==> src/rtl/mips_ctrl_pkg.sv <==
// Shared encodings for the multicycle MIPS controller: FSM states,
// opcodes and the select codes driven onto the datapath muxes.
package mips_ctrl_pkg;

  typedef enum logic [3:0] {
    FETCH  = 4'd0,
    DECODE = 4'd1,
    MEMADR = 4'd2,
    MEMRD  = 4'd3,
    MEMWB  = 4'd4,
    MEMWR  = 4'd5,
    RTEX   = 4'd6,
    RTWB   = 4'd7,
    BEQ    = 4'd8,
    IMMEX  = 4'd9,
    IMMWB  = 4'd10,
    JUMP   = 4'd11
  } state_t;

  localparam logic [5:0] OP_RTYPE = 6'b000000;
  localparam logic [5:0] OP_LW    = 6'b100011;
  localparam logic [5:0] OP_SW    = 6'b101011;
  localparam logic [5:0] OP_BEQ   = 6'b000100;
  localparam logic [5:0] OP_ADDI  = 6'b001000;
  localparam logic [5:0] OP_ANDI  = 6'b001100;
  localparam logic [5:0] OP_ORI   = 6'b001101;
  localparam logic [5:0] OP_J     = 6'b000010;

  localparam logic [1:0] ALU_ADD   = 2'b00;
  localparam logic [1:0] ALU_SUB   = 2'b01;
  localparam logic [1:0] ALU_FUNCT = 2'b10;
  localparam logic [1:0] ALU_LOGI  = 2'b11;

  localparam logic [1:0] SRCB_REG   = 2'b00;
  localparam logic [1:0] SRCB_FOUR  = 2'b01;
  localparam logic [1:0] SRCB_IMM   = 2'b10;
  localparam logic [1:0] SRCB_IMMSH = 2'b11;

  localparam logic [1:0] PC_ALU    = 2'b00;
  localparam logic [1:0] PC_ALUOUT = 2'b01;
  localparam logic [1:0] PC_JUMP   = 2'b10;

  // andi/ori use zero-extended immediates and the op-decoded logical ALU mode
  function automatic logic is_logic_imm(input logic [5:0] op);
    return (op == OP_ANDI) || (op == OP_ORI);
  endfunction

  function automatic logic is_known_op(input logic [5:0] op);
    return (op == OP_RTYPE) || (op == OP_LW) || (op == OP_SW) ||
           (op == OP_BEQ) || (op == OP_ADDI) || is_logic_imm(op) ||
           (op == OP_J);
  endfunction

endpackage

==> src/rtl/mips_ctrl_outdec.sv <==
// State-to-control decode for the multicycle MIPS controller.
// Pure combinational; write enables are suppressed while rst is high.
module mips_ctrl_outdec
  import mips_ctrl_pkg::*;
(
  input  state_t      state,
  input  logic [5:0]  op,
  input  logic        zero,
  input  logic        rst,
  output logic        pc_en,
  output logic        iord,
  output logic        mem_write,
  output logic        ir_write,
  output logic        reg_dst,
  output logic        mem_to_reg,
  output logic        reg_write,
  output logic        alu_src_a,
  output logic        ext_sel,
  output logic        illegal_op,
  output logic [1:0]  alu_src_b,
  output logic [1:0]  alu_op,
  output logic [1:0]  pc_src
);

  // Per-state control values; unlisted outputs and unused encodings stay 0
  always_comb begin
    pc_en      = 1'b0;
    iord       = 1'b0;
    mem_write  = 1'b0;
    ir_write   = 1'b0;
    reg_dst    = 1'b0;
    mem_to_reg = 1'b0;
    reg_write  = 1'b0;
    alu_src_a  = 1'b0;
    ext_sel    = 1'b0;
    illegal_op = 1'b0;
    alu_src_b  = SRCB_REG;
    alu_op     = ALU_ADD;
    pc_src     = PC_ALU;
    case (state)
      FETCH: begin
        ir_write  = 1'b1;
        alu_src_b = SRCB_FOUR;
        pc_en     = 1'b1;
      end
      DECODE: begin
        alu_src_b  = SRCB_IMMSH;
        illegal_op = !is_known_op(op);
      end
      MEMADR: begin
        alu_src_a = 1'b1;
        alu_src_b = SRCB_IMM;
      end
      MEMRD: iord = 1'b1;
      MEMWB: begin
        mem_to_reg = 1'b1;
        reg_write  = 1'b1;
      end
      MEMWR: begin
        iord      = 1'b1;
        mem_write = 1'b1;
      end
      RTEX: begin
        alu_src_a = 1'b1;
        alu_op    = ALU_FUNCT;
      end
      RTWB: begin
        reg_dst   = 1'b1;
        reg_write = 1'b1;
      end
      BEQ: begin
        alu_src_a = 1'b1;
        alu_op    = ALU_SUB;
        pc_src    = PC_ALUOUT;
        pc_en     = zero;
      end
      IMMEX: begin
        alu_src_a = 1'b1;
        alu_src_b = SRCB_IMM;
        if (is_logic_imm(op)) begin
          alu_op  = ALU_LOGI;
          ext_sel = 1'b1;
        end
      end
      IMMWB: begin
        reg_write = 1'b1;
        ext_sel   = is_logic_imm(op);
      end
      JUMP: begin
        pc_src = PC_JUMP;
        pc_en  = 1'b1;
      end
      default: ;
    endcase
    if (rst) begin
      pc_en      = 1'b0;
      mem_write  = 1'b0;
      reg_write  = 1'b0;
      ir_write   = 1'b0;
      illegal_op = 1'b0;
    end
  end

endmodule

==> src/rtl/mips_mc_controller.sv <==
// Multicycle MIPS main controller: state register and next-state logic;
// control outputs are produced by mips_ctrl_outdec.
module mips_mc_controller
  import mips_ctrl_pkg::*;
(
  input  logic        clk,
  input  logic        rst,
  input  logic [5:0]  op,
  input  logic        zero,
  output logic        pc_en,
  output logic        iord,
  output logic        mem_write,
  output logic        ir_write,
  output logic        reg_dst,
  output logic        mem_to_reg,
  output logic        reg_write,
  output logic        alu_src_a,
  output logic        ext_sel,
  output logic        illegal_op,
  output logic [1:0]  alu_src_b,
  output logic [1:0]  alu_op,
  output logic [1:0]  pc_src
);

  state_t state, state_next;

  // State register with synchronous reset back to FETCH
  always_ff @(posedge clk) begin
    if (rst) state <= FETCH;
    else     state <= state_next;
  end

  // Next-state: op only matters in DECODE and MEMADR
  always_comb begin
    state_next = FETCH;
    case (state)
      FETCH: state_next = DECODE;
      DECODE: begin
        case (op)
          OP_LW, OP_SW:             state_next = MEMADR;
          OP_RTYPE:                 state_next = RTEX;
          OP_BEQ:                   state_next = BEQ;
          OP_ADDI, OP_ANDI, OP_ORI: state_next = IMMEX;
          OP_J:                     state_next = JUMP;
          default:                  state_next = FETCH;
        endcase
      end
      MEMADR:  state_next = (op == OP_LW) ? MEMRD : MEMWR;
      MEMRD:   state_next = MEMWB;
      RTEX:    state_next = RTWB;
      IMMEX:   state_next = IMMWB;
      default: state_next = FETCH;
    endcase
  end

  mips_ctrl_outdec u_outdec (
    .state      (state),
    .op         (op),
    .zero       (zero),
    .rst        (rst),
    .pc_en      (pc_en),
    .iord       (iord),
    .mem_write  (mem_write),
    .ir_write   (ir_write),
    .reg_dst    (reg_dst),
    .mem_to_reg (mem_to_reg),
    .reg_write  (reg_write),
    .alu_src_a  (alu_src_a),
    .ext_sel    (ext_sel),
    .illegal_op (illegal_op),
    .alu_src_b  (alu_src_b),
    .alu_op     (alu_op),
    .pc_src     (pc_src)
  );

endmodule
==> config.mk <==
export PLATFORM = asap7
export DESIGN_NAME = mips_mc_controller
export DESIGN_NICKNAME = d
export VERILOG_FILES = /design/src/rtl/mips_ctrl_pkg.sv /design/src/rtl/mips_ctrl_outdec.sv /design/src/rtl/mips_mc_controller.sv
export SDC_FILE = /design/constraint.sdc
export NUM_CORES = 1
export LEC_CHECK = 0
export BUFFER_PORTS_ARGS = -buffer_cell BUFx2_ASAP7_75t_R
export CORE_MARGIN = 1
export CORE_UTILIZATION = 45
export CORNER = TC
export CTS_BUF_LIST = BUFx16f_ASAP7_75t_R
export DETAILED_ROUTE_END_ITERATION = 10
export PLACE_DENSITY = 0.85
export SKIP_LAST_GASP = 1
export SYNTH_ARGS = -nofsm -noshare
export SYNTH_HDL_FRONTEND = slang
export SYNTH_SLANG_ARGS = --single-unit
==> constraint.sdc <==
# times in ps, capacitances in fF
create_clock -name clk -period 290 [get_ports clk]
set_input_delay 14.5 -clock clk [delete_from_list [all_inputs] [get_ports clk]]
set_output_delay 14.5 -clock clk [all_outputs]
set_load 3 [all_outputs]
==> key figures, run 1 <==
Placement
  – Gp weighted congestion: 0.479
  – Area after DPL: 11.1 sq um
  – Placed cell count: 137
  – Post-DP HPWL: 167 microns
  – IO Port Bufs: 24

Synthesis
  – Syn nets: 93
  – Count leader, synth: INVx1
  – Synth cell count leaders: INVx1 (10), AND3x1 (9), OA21x2 (8)
  – Yosys warns: 1
  – Synth top area cells: DFFHQNx1 (14%), OA21x2 (9.6%), AND3x1 (9.3%), OR4x1 (7.2%), AND2x2 (6.2%)
  – Synth cell types: 28
  – Synth async-reset ratio: 0
  – Average size of a mapped cell: 0.101 sq um
  – Top_reg_cell synth: DFFHQNx1
  – Synth Instances: 84
  – Seq/Total Area, Yosys: 0.137
  – Mapped Area: 8.50 sq um
  – Area leader, netlist: DFFHQNx1
  – Post-synth top area share: 0.137
  – Yosys reg bits: 4

Clock network
  – # hold bufs at CTS: 0
  – Setup bufs post-CTS: 0
  – CTS tree: built
  – CTS Root Cell: BUFx16f
  – Maximum clock path buffer count: 2
  – Clock buffer count from CTS: 3
  – Worst-path clk slew: 7 ps
  – Clock sink count: 4
  – Clock Latency Late Sink: 34 ps
  – Post-cts resize count: 0
  – H-Tree Depth: 1

Global routing
  – Vias in the first global route: 849
  – Largest net degree at the start of global routing: 13
  – GRT Residual Overflow: 0
  – Total track usage: 0.0658
  – First-pass GRT wire length: 339 microns

Power and ir drop
  – Cell-internal power: 0.0000996 W
  – Switch Pwr: 0.0000259 W
  – Peak supply drop: 4510 uV
  – Pwr Density: 10400 nW/um^2
  – Comb pwr share: 0.181
  – Clk pwr share: 0.670
  – Sw frac: 0.206
  – Leakage: 12.5 nW
  – Seq pwr share: 0.148

Final layout
  – Finished Core Util: 0.687
  – # diodes: 0
  – Proportion of layout cells with a drive suffix above 1: 0.518
  – Largest regs: state: 4 flops
  – Top reg by flops: state
  – Fin nets: 121
  – Fin cells: 140
  – Max reg flops: 4
  – Area Overhead vs Synth: 41.3%
  – Finished layout cell area: 12.0 sq um

Worst setup path
  – Arrival time at the worst endpoint: 253 ps
  – Req. time, crit path: 276 ps
  – Crit-path cells: BUFx3 > AND2x2 > AO22x1 > OR3x1 > BUFx2
  – Crit path largest cell delay: 73 ps
  – Max FO, Critical Path: 8
  – Delay-heaviest family, CP: flip-flops
  – CP max stage cell: DFFHQNx1
  – WP buf/inv: 2
  – CP endpoint kind: output pin
  – Crit Path Category: reg -> out
  – Setup crit start kind: flip-flop

STA
  – Setup TNS: 0 ps
  – Clock Skew: 0.913 ps
  – Slew HR: 0.799
  – Post-layout min period: 268 ps
  – Worst Tran Pin Value: 64.2 ps
  – Final setup fails: 0
  – Fin Hold WS: 15.6 ps
  – Final period utilization: 0.924
  – Final Hold Viols: 0
  – RSZ-0062 raised after global routing: no
  – Slew Limit Fails: 0
  – Peak Freq: 3730 MHz

Status
  – Status: finished clean

Floorplanning
  – DIE AREA: 40.3 sq um
  – Core Box Area: 17.5 sq um
  – Initial core utilization: 0.486
  – Die height: 6.35 microns
  – Die X: 6.35 microns
  – Boundary Pins: 25
  – Row count: 15

Detailed routing
  – Final wirelength: 204 microns
  – # DRC: 0
  – DRT iter0 DRCs: 24
  – DR WL M3: 107 microns
  – First-pass DRT Iterations: 2
  – Post-DR vias/cell: 6.46
  – Top Layer Used: M5
  – Wirelength per Cell: 1.46 microns
  – Antenna viol nets, final: 0
  – WL M2: 65 microns
  – Vias: 905
  – M4 WL post-DR: 24 microns

Hold path
  – Worst hold-check path type: in -> reg

Run
  – Max_cap viols: 0
## final timing paths
path | from | end | cells after the start | slack (ps)
max | state[0]$_SDFF_PP0_ | alu_src_a | 5 | 22
min | op[4] | state[3]$_SDFF_PP0_ | 3 | 16
min reg2reg | state[3]$_SDFF_PP0_ | state[3]$_SDFF_PP0_ | 2 | 95
max reg2reg | state[1]$_SDFF_PP0_ | state[0]$_SDFF_PP0_ | 5 | 64
## area by class of cell
type                    count  area (sq um)
multi-input cells          62          6.28
inverters                  13         0.627
flip-flops and latches      4          1.17
well taps                  30         0.875
repair buffers             28          2.10
fillers                   105          5.48
clock buffers               3         0.962
## power by group through the flow
| stage | sequential [W] | clock (W) | combinational, W |
|---|---|---|---|
| global placement | 0.0000188 | 0 | 0.0000223 |
| finish | 0.0000186 | 0.0000841 | 0.0000228 |
| floorplan | 0.0000183 | 0 | 0.0000160 |
| detailed placement | 0.0000188 | 0 | 0.0000226 |
| CTS | 0.0000186 | 0.0000840 | 0.0000227 |
| global route | 0.0000187 | 0.0000854 | 0.0000236 |
## worst register-to-register path, delay by kind of cell (launching register included)
family / cells / stage delay, ps
AOI/OAI and AO/OA: 3 / 89
DFF: 1 / 69
buffers and inverters: 1 / 38
and+or+nand+nor: 1 / 24
## stage by stage
step           total power, W  worst slack, ps
3_3_place_gp        0.0000411             63.9
6_report             0.000125             22.0
2_1_floorplan       0.0000343             91.4
3_5_place_dp        0.0000414             60.6
5_1_grt              0.000128             17.8
4_1_cts              0.000125             23.6
## cell families (layout without fill, tap and decap cells)
kind of cell	Yosys count	after routing	synth area share
compound gates	21	21	0.262
xor+xnor	2	2	0.0377
buf+inv	18	44	0.123
simple gates	38	38	0.424
flops	4	4	0.137
fa+ha+maj	1	1	0.0154
## metal layers
metal | vias to the layer above | GRT usage
M7 | - | 0
M6 | 0 | 0
M5 | 0 | 0.0200
M4 | 17 | 0.0381
M3 | 72 | 0.137
M2 | 464 | 0.125
M1 | 352 | -
## cells in the final DEF, fill, tap and decap left out
cell,instances
BUFx2,24
INVx1,10
AND3x1,9
OA21x2,8
AND2x2,6
OR4x1,6
OR3x1,5
AO21x1,4
BUFx3,4
DFFHQNx1,4
OA211x2,3
NOR2x1,3
AOI21x1,3
BUFx16f,3
INVx2,2
NAND2x1,2
XOR2x2,2
AND4x1,2
INVx3,1
AND5x1,1
MAJx2,1
OR4x2,1
NAND3x1,1
OR2x2,1
AND4x2,1
AO32x1,1
AO22x1,1
OAI21x1,1
Power figures use the tool's default switching activity.
==> inputs of run 2 (changes only) <==
--- a/config.mk
+++ b/config.mk
@@ -11,8 +11,10 @@
 export CORNER = TC
 export CTS_BUF_LIST = BUFx16f_ASAP7_75t_R
 export DETAILED_ROUTE_END_ITERATION = 10
-export PLACE_DENSITY = 0.85
+export PLACE_DENSITY = 0.84
 export SKIP_LAST_GASP = 1
 export SYNTH_ARGS = -nofsm -noshare
 export SYNTH_HDL_FRONTEND = slang
+export SYNTH_HIERARCHICAL = 1
+export SYNTH_MINIMUM_KEEP_SIZE = 0
 export SYNTH_SLANG_ARGS = --single-unit
==> key figures, run 2 <==
Synthesis
  – Count leader, synth: INVx1
  – Top_reg_cell synth: DFFHQNx1
  – Mapped Area: 9.77 sq um (+15%)
  – Syn nets: 107 (+15%)
  – Synth cell count leaders: INVx1 (16), AND3x1 (12), OR3x1 (8)
  – Synth top area cells: DFFHQNx1 (12%), AND3x1 (11%), OA21x2 (7.3%), INVx1 (7.2%), OR3x1 (7.2%)
  – Average size of a mapped cell: 0.0997 sq um (-1.5%)
  – Yosys reg bits: 4 (unchanged)
  – Synth cell types: 29 (+3.6%)
  – Synth Instances: 98 (+17%)
  – Synth async-reset ratio: 0 (unchanged)
  – Post-synth top area share: 0.119 (-0.0178)
  – Yosys warns: 33 (+32)
  – Area leader, netlist: DFFHQNx1
  – Seq/Total Area, Yosys: 0.119 (-0.0178)

Worst setup path
  – CP max stage cell: DFFHQNx1
  – Reg2reg path depth: 4 (-1)
  – Reg2reg setup slack: 69 ps (+5 ps)
  – RR Startpoint: state[0]$_SDFF_PP0_
  – Crit Path Category: reg -> out
  – Crit path largest cell delay: 66 ps (-7 ps)
  – Critical R2R Capture: state[3]$_SDFF_PP0_
  – Req. time, crit path: 276 ps (about the same)
  – Max FO, Critical Path: 14 (+6)
  – Setup crit start kind: flip-flop
  – Arrival time at the worst endpoint: 262 ps (+9 ps)
  – Crit-path cells: INVx2 > INVx1 > AND2x2 > OR4x1 > AOI21x1 > BUFx2
  – CP endpoint kind: output pin

Clock network
  – Clock sink count: 4 (unchanged)
  – Clock buffer count from CTS: 3 (unchanged)
  – Maximum clock path buffer count: 2 (unchanged)
  – CTS Root Cell: BUFx16f
  – Post-cts resize count: 0 (unchanged)
  – Clock Latency Late Sink: 33 ps (about the same)
  – CTS tree: built
  – H-Tree Depth: 1 (unchanged)
  – Worst-path clk slew: 7 ps (about the same)
  – # hold bufs at CTS: 0 (unchanged)
  – Setup bufs post-CTS: 0 (unchanged)

Run
  – Max_cap viols: 0 (unchanged)

Detailed routing
  – First-pass DRT Iterations: 2 (unchanged)
  – WL M2: 67 microns (+3.1%)
  – M4 WL post-DR: 22 microns (-8.3%)
  – Wirelength per Cell: 1.35 microns (-7.3%)
  – Vias: 929 (+2.7%)
  – DRT iter0 DRCs: 38 (+58%)
  – Post-DR vias/cell: 6.03 (-6.7%)
  – # DRC: 0 (unchanged)
  – Antenna viol nets, final: 0 (unchanged)
  – DR WL M3: 108 microns (+0.93%)
  – Final wirelength: 208 microns (+2.0%)

Power and ir drop
  – Peak supply drop: 4190 uV (-7.0%)
  – Leakage: 13.4 nW (+7.0%)
  – Cell-internal power: 0.0000988 W (-0.78%)
  – Switch Pwr: 0.0000271 W (+4.7%)
  – Clk pwr share: 0.667 (-0.003)
  – Comb pwr share: 0.188 (+0.007)
  – Seq pwr share: 0.145 (-0.003)
  – Pwr Density: 9770 nW/um^2 (-6.5%)
  – Sw frac: 0.215 (+0.00891)
  – Pwr Total: 0.000126 W (+0.35%)

STA
  – Setup TNS: 0 ps (unchanged)
  – RSZ-0062 raised after global routing: no
  – Slew Limit Fails: 0 (unchanged)
  – Post-layout min period: 277 ps (+8.57 ps)
  – Final period utilization: 0.954 (+0.0295)
  – Peak Freq: 3620 MHz (-3.1%)
  – Slew HR: 0.823 (+0.0234)
  – Final setup fails: 0 (unchanged)
  – Worst Tran Pin Value: 56.7 ps (-7.50 ps)
  – Clock Skew: 0.723 ps (-0.190 ps)
  – Final Hold Viols: 0 (unchanged)

Hold path
  – Worst hold start: rst
  – WHS Path Cells: 3 (unchanged)
  – Hold EP: state[0]$_SDFF_PP0_
  – Worst hold-check path type: in -> reg

Global routing
  – First-pass GRT wire length: 348 microns (+2.7%)
  – Total track usage: 0.0607 (-0.00512)
  – GRT Residual Overflow: 0 (unchanged)
  – Vias in the first global route: 883 (+4.0%)
  – Largest net degree at the start of global routing: 15 (+2)

Placement
  – IO Port Bufs: 24 (unchanged)
  – Post-DP HPWL: 168 microns (+0.54%)
  – Gp weighted congestion: 0.498 (+4.1%)

Final layout
  – # fillers: 120 (+14%)
  – Commonest non-fill, non-tap cell in the layout: BUFx2
  – # diodes: 0 (unchanged)
  – Max reg flops: 4 (unchanged)
  – Proportion of layout cells with a drive suffix above 1: 0.475 (-0.0428)
  – Multi-input logic area: 6.95 sq um (+11%)
  – Area Overhead vs Synth: 31.9%
  – Top reg by flops: state
  – Most frequent cells in the layout: BUFx2 (24), INVx1 (16), AND3x1 (12)
  – Fin nets: 133 (+9.9%)
  – Largest regs: state: 4 flops
  – Storage cell area: 1.17 sq um (unchanged)

Floorplanning
  – Boundary Pins: 25 (unchanged)
  – Die X: 6.66 microns (+4.9%)
  – Die height: 6.66 microns (+4.9%)
  – DIE AREA: 44.3 sq um (+10%)
  – Initial core utilization: 0.493 (+0.00684)
  – Core Box Area: 19.8 sq um (+13%)
  – Row count: 16 (+1)

Status
  – Status: finished clean
## run 2: area by class of cell
class | instances | share of cell area
multi-input combinational | 69 | 0.540
timing repair buffer | 26 | 0.149
sequential | 4 | 0.0905
clock buffer | 3 | 0.0747
inverter | 20 | 0.0735
tap | 32 | 0.0724
## run 2: power by group through the flow
stage                     sequential, W  clock [W]  combinational, W
after floorplan               0.0000183          0         0.0000178
after global placement        0.0000184          0         0.0000233
after detailed placement      0.0000185          0         0.0000236
after CTS                     0.0000182  0.0000845         0.0000237
after global routing          0.0000183  0.0000857         0.0000247
final                         0.0000183  0.0000839         0.0000237
## run 2: layer usage
| metal | share of wire | GRT usage |
|---|---|---|
| M2 | 0.32 | 0.120 |
| M3 | 0.52 | 0.130 |
| M4 | 0.11 | 0.0184 |
| M5 | 0.043 | 0.0268 |
| M6 | 0 | 0 |
| M7 | 0 | 0 |
## run 2: through the flow
stage                      util  hold slack, ps  instances  setup WS [ps]  cell area, sq um
final                     0.650            21.5        154           13.5              12.9
after floorplan               -            27.0         98           78.4              9.77
after global placement    0.601            56.8        151           53.4              11.9
after detailed placement  0.601            57.0        151           48.6              11.9
after CTS                 0.650            21.4        154           13.1              12.9
after global routing      0.650            23.5        154           5.31              12.9
## run 2: cell families (layout without fill, tap and decap cells)
kind of cell               after synthesis  after routing  synth area share
AOI/OAI and AO/OA                       21             21             0.237
buffers and inverters                   25             49             0.169
DFF                                      4              4             0.119
adders and majority gates                1              1            0.0134
xor gates and xnor gates                 1              1            0.0164
and+or+nand+nor                         46             46             0.445
## run 2: worst max path at each step
stage | startpoint | end | cells after the start
2_1_floorplan | state[1]$_SDFF_PP0_ | illegal_op | 5
3_3_place_gp | state[1]$_SDFF_PP0_ | reg_write | 6
3_5_place_dp | state[1]$_SDFF_PP0_ | reg_write | 6
4_1_cts | state[1]$_SDFF_PP0_ | reg_write | 6
5_1_grt | state[1]$_SDFF_PP0_ | reg_write | 6
6_report | state[1]$_SDFF_PP0_ | reg_write | 6
## run 2: worst max-delay path: cells and delay by family, from the launching register on
family                 cells  cell delay (ps)
flip-flops                 1               66
buffers and inverters      3               81
AO/OA/AOI/OAI              1               13
AND/OR/NAND/NOR            2               68
==> inputs of run 3 (changes only) <==
--- a/config.mk
+++ b/config.mk
@@ -11,6 +11,7 @@
 export CORNER = TC
 export CTS_BUF_LIST = BUFx16f_ASAP7_75t_R
 export DETAILED_ROUTE_END_ITERATION = 10
+export HOLD_SLACK_MARGIN = 12.0
 export PLACE_DENSITY = 0.84
 export SKIP_LAST_GASP = 1
 export SYNTH_ARGS = -nofsm -noshare
==> constraint.sdc (replaced) <==
# times in ps, capacitances in fF
create_clock -name clk -period 300 [get_ports clk]
set_input_delay 15 -clock clk [delete_from_list [all_inputs] [get_ports clk]]
set_output_delay 15 -clock clk [all_outputs]
set_load 3 [all_outputs]
==> key figures, run 3 (synthesis results as in run 2) <==
Status
  – Status: finished clean

Worst setup path
  – Reg2reg path depth: 4 (unchanged)
  – Setup crit start kind: flip-flop
  – Reg2reg setup slack: 75 ps (+6 ps)
  – Req. time, crit path: 285 ps (+9 ps)
  – Crit Path Category: reg -> out
  – RR Startpoint: state[3]$_SDFF_PP0_
  – Delay-heaviest family, CP: buffers and inverters
  – CP max stage cell: DFFHQNx1
  – CP endpoint kind: output pin
  – Crit-path cells: INVx2 > INVx1 > AND2x2 > OR4x1 > AOI21x1 > BUFx2
  – WP buf/inv: 3 (unchanged)
  – Crit path largest cell delay: 66 ps (about the same)
  – Crit path launch: state[1]$_SDFF_PP0_
  – Critical R2R Capture: state[3]$_SDFF_PP0_
  – Arrival time at the worst endpoint: 266 ps (+4 ps)
  – Critical Path End: reg_write
  – Max FO, Critical Path: 14 (unchanged)
  – CP Depth: 6 (unchanged)

Final layout
  – Most frequent cells in the layout: BUFx2 (24), INVx1 (16), AND3x1 (12)
  – # diodes: 0 (unchanged)
  – Area Overhead vs Synth: 31.0%
  – Fin nets: 132 (-0.75%)
  – Proportion of layout cells with a drive suffix above 1: 0.471 (-0.00434)
  – Fin cells: 153 (-0.65%)
  – Top reg by flops: state
  – Finished layout cell area: 12.8 sq um (-0.68%)
  – Max reg flops: 4 (unchanged)
  – Commonest non-fill, non-tap cell in the layout: BUFx2
  – Largest regs: state: 4 flops

Detailed routing
  – WL M2: 71 microns (+6.0%)
  – Post-DR vias/cell: 6.14 (+1.8%)
  – Vias: 940 (+1.2%)
  – Wirelength per Cell: 1.36 microns (+0.65%)
  – # DRC: 0 (unchanged)
  – DRT iter0 DRCs: 18 (-53%)
  – M4 WL post-DR: 21 microns (-4.5%)
  – DR WL M3: 107 microns (-0.93%)
  – First-pass DRT Iterations: 2 (unchanged)
  – Antenna viol nets, final: 0 (unchanged)
  – Final wirelength: 208 microns (unchanged)

Run
  – Max_cap viols: 0 (unchanged)

Clock network
  – CTS Root Cell: BUFx16f
  – Worst-path clk slew: 7 ps (about the same)
  – Post-cts resize count: 0 (unchanged)
  – Maximum clock path buffer count: 2 (unchanged)
  – H-Tree Depth: 1 (unchanged)
  – Setup bufs post-CTS: 0 (unchanged)
  – CTS tree: built
  – Clock sink count: 4 (unchanged)
  – # hold bufs at CTS: 0 (unchanged)
  – Clock buffer count from CTS: 3 (unchanged)
  – Clock Latency Late Sink: 33 ps (about the same)

Floorplanning
  – Die X: 6.66 microns (unchanged)
  – Initial core utilization: 0.493 (unchanged)
  – Row count: 16 (unchanged)
  – DIE AREA: 44.3 sq um (unchanged)
  – Die height: 6.66 microns (unchanged)
  – Boundary Pins: 25 (unchanged)
  – Core Box Area: 19.8 sq um (unchanged)

Global routing
  – GRT Residual Overflow: 0 (unchanged)
  – First-pass GRT wire length: 354 microns (+1.7%)
  – Largest net degree at the start of global routing: 15 (unchanged)
  – Total track usage: 0.0600 (-0.000668)
  – Vias in the first global route: 890 (+0.79%)

Power and ir drop
  – Switch Pwr: 0.0000263 W (-2.8%)
  – Seq pwr share: 0.145 (about the same)
  – Sw frac: 0.216 (+0.00105)
  – Leakage: 13.2 nW (-1.5%)
  – Clk pwr share: 0.667 (about the same)
  – Peak supply drop: 6960 uV (+66%)
  – Cell-internal power: 0.0000954 W (-3.4%)
  – Comb pwr share: 0.187 (about the same)
  – Pwr Density: 9510 nW/um^2 (-2.6%)

STA
  – Clock Skew: 0.791 ps (+0.0675 ps)
  – Setup ws final: 18.8 ps (+5.34 ps)
  – Final setup fails: 0 (unchanged)
  – Post-layout min period: 281 ps
  – Final Hold Viols: 0 (unchanged)
  – Final period utilization: 0.937
  – Slew HR: 0.783 (-0.0402)
  – RSZ-0062 raised after global routing: no
  – Peak Freq: 3560 MHz
  – Setup TNS: 0 ps (unchanged)
  – Worst Tran Pin Value: 69.5 ps (+12.9 ps)
  – Slew Limit Fails: 0 (unchanged)
  – Fin Hold WS: 23.7 ps (+2.17 ps)

Hold path
  – Worst hold-check path type: in -> reg

Placement
  – IO Port Bufs: 24 (unchanged)
  – Pre-CTS setup slack: 57.3 ps (+8.70 ps)
  – Gp weighted congestion: 0.490 (-1.7%)
  – Post-DP HPWL: 173 microns (+3.0%)
  – Area after DPL: 11.8 sq um (-0.73%)
  – Placed cell count: 150 (-0.66%)
## run 3: cell count changes in the layout (fill, tap and decap cells not counted), sizes merged
cell and change:
BUF -1
## run 3: power by group through the flow
stage	clock network [W]	logic, W	registers, W
6_report	0.0000813	0.0000228	0.0000177
5_1_grt	0.0000827	0.0000238	0.0000178
4_1_cts	0.0000817	0.0000228	0.0000177
3_5_place_dp	0	0.0000227	0.0000179
3_3_place_gp	0	0.0000224	0.0000179
2_1_floorplan	0	0.0000172	0.0000177
## run 3: metal layers
layer | global-route usage | vias up | share of wire
M7 | 0 | - | 0
M6 | 0 | 0 | 0
M5 | 0.0239 | 0 | 0.034
M4 | 0.0214 | 19 | 0.10
M3 | 0.126 | 59 | 0.51
M2 | 0.122 | 477 | 0.34
M1 | - | 385 | -
## run 3: how the worst min path moves through the flow
stage	start	end	slack, ps	depth (start not counted)
6_report	rst	state[0]$_SDFF_PP0_	24	3
5_1_grt	rst	state[2]$_SDFF_PP0_	26	3
4_1_cts	rst	state[0]$_SDFF_PP0_	23	3
3_5_place_dp	rst	state[0]$_SDFF_PP0_	59	3
3_3_place_gp	rst	state[0]$_SDFF_PP0_	57	3
2_1_floorplan	rst	state[0]$_SDFF_PP0_	28	2
## run 3: layout make-up
class | instances | area [sq um]
Fill cell | 112 | 7.03
Multi-Input combinational cell | 69 | 6.95
Timing Repair Buffer | 25 | 1.84
Sequential cell | 4 | 1.17
Clock buffer | 3 | 0.962
Inverter | 20 | 0.948
Tap cell | 32 | 0.933
## run 3: worst min-delay path, cell delays in order
cell     delay [ps]
BUFx2            20
AOI21x1          15
AND3x1           18
## run 3: through the flow
step | util | total power [W]
finish | 0.646 | 0.000122
global route | 0.646 | 0.000124
CTS | 0.646 | 0.000122
detailed placement | 0.597 | 0.0000406
global placement | 0.597 | 0.0000403
floorplan | - | 0.0000349
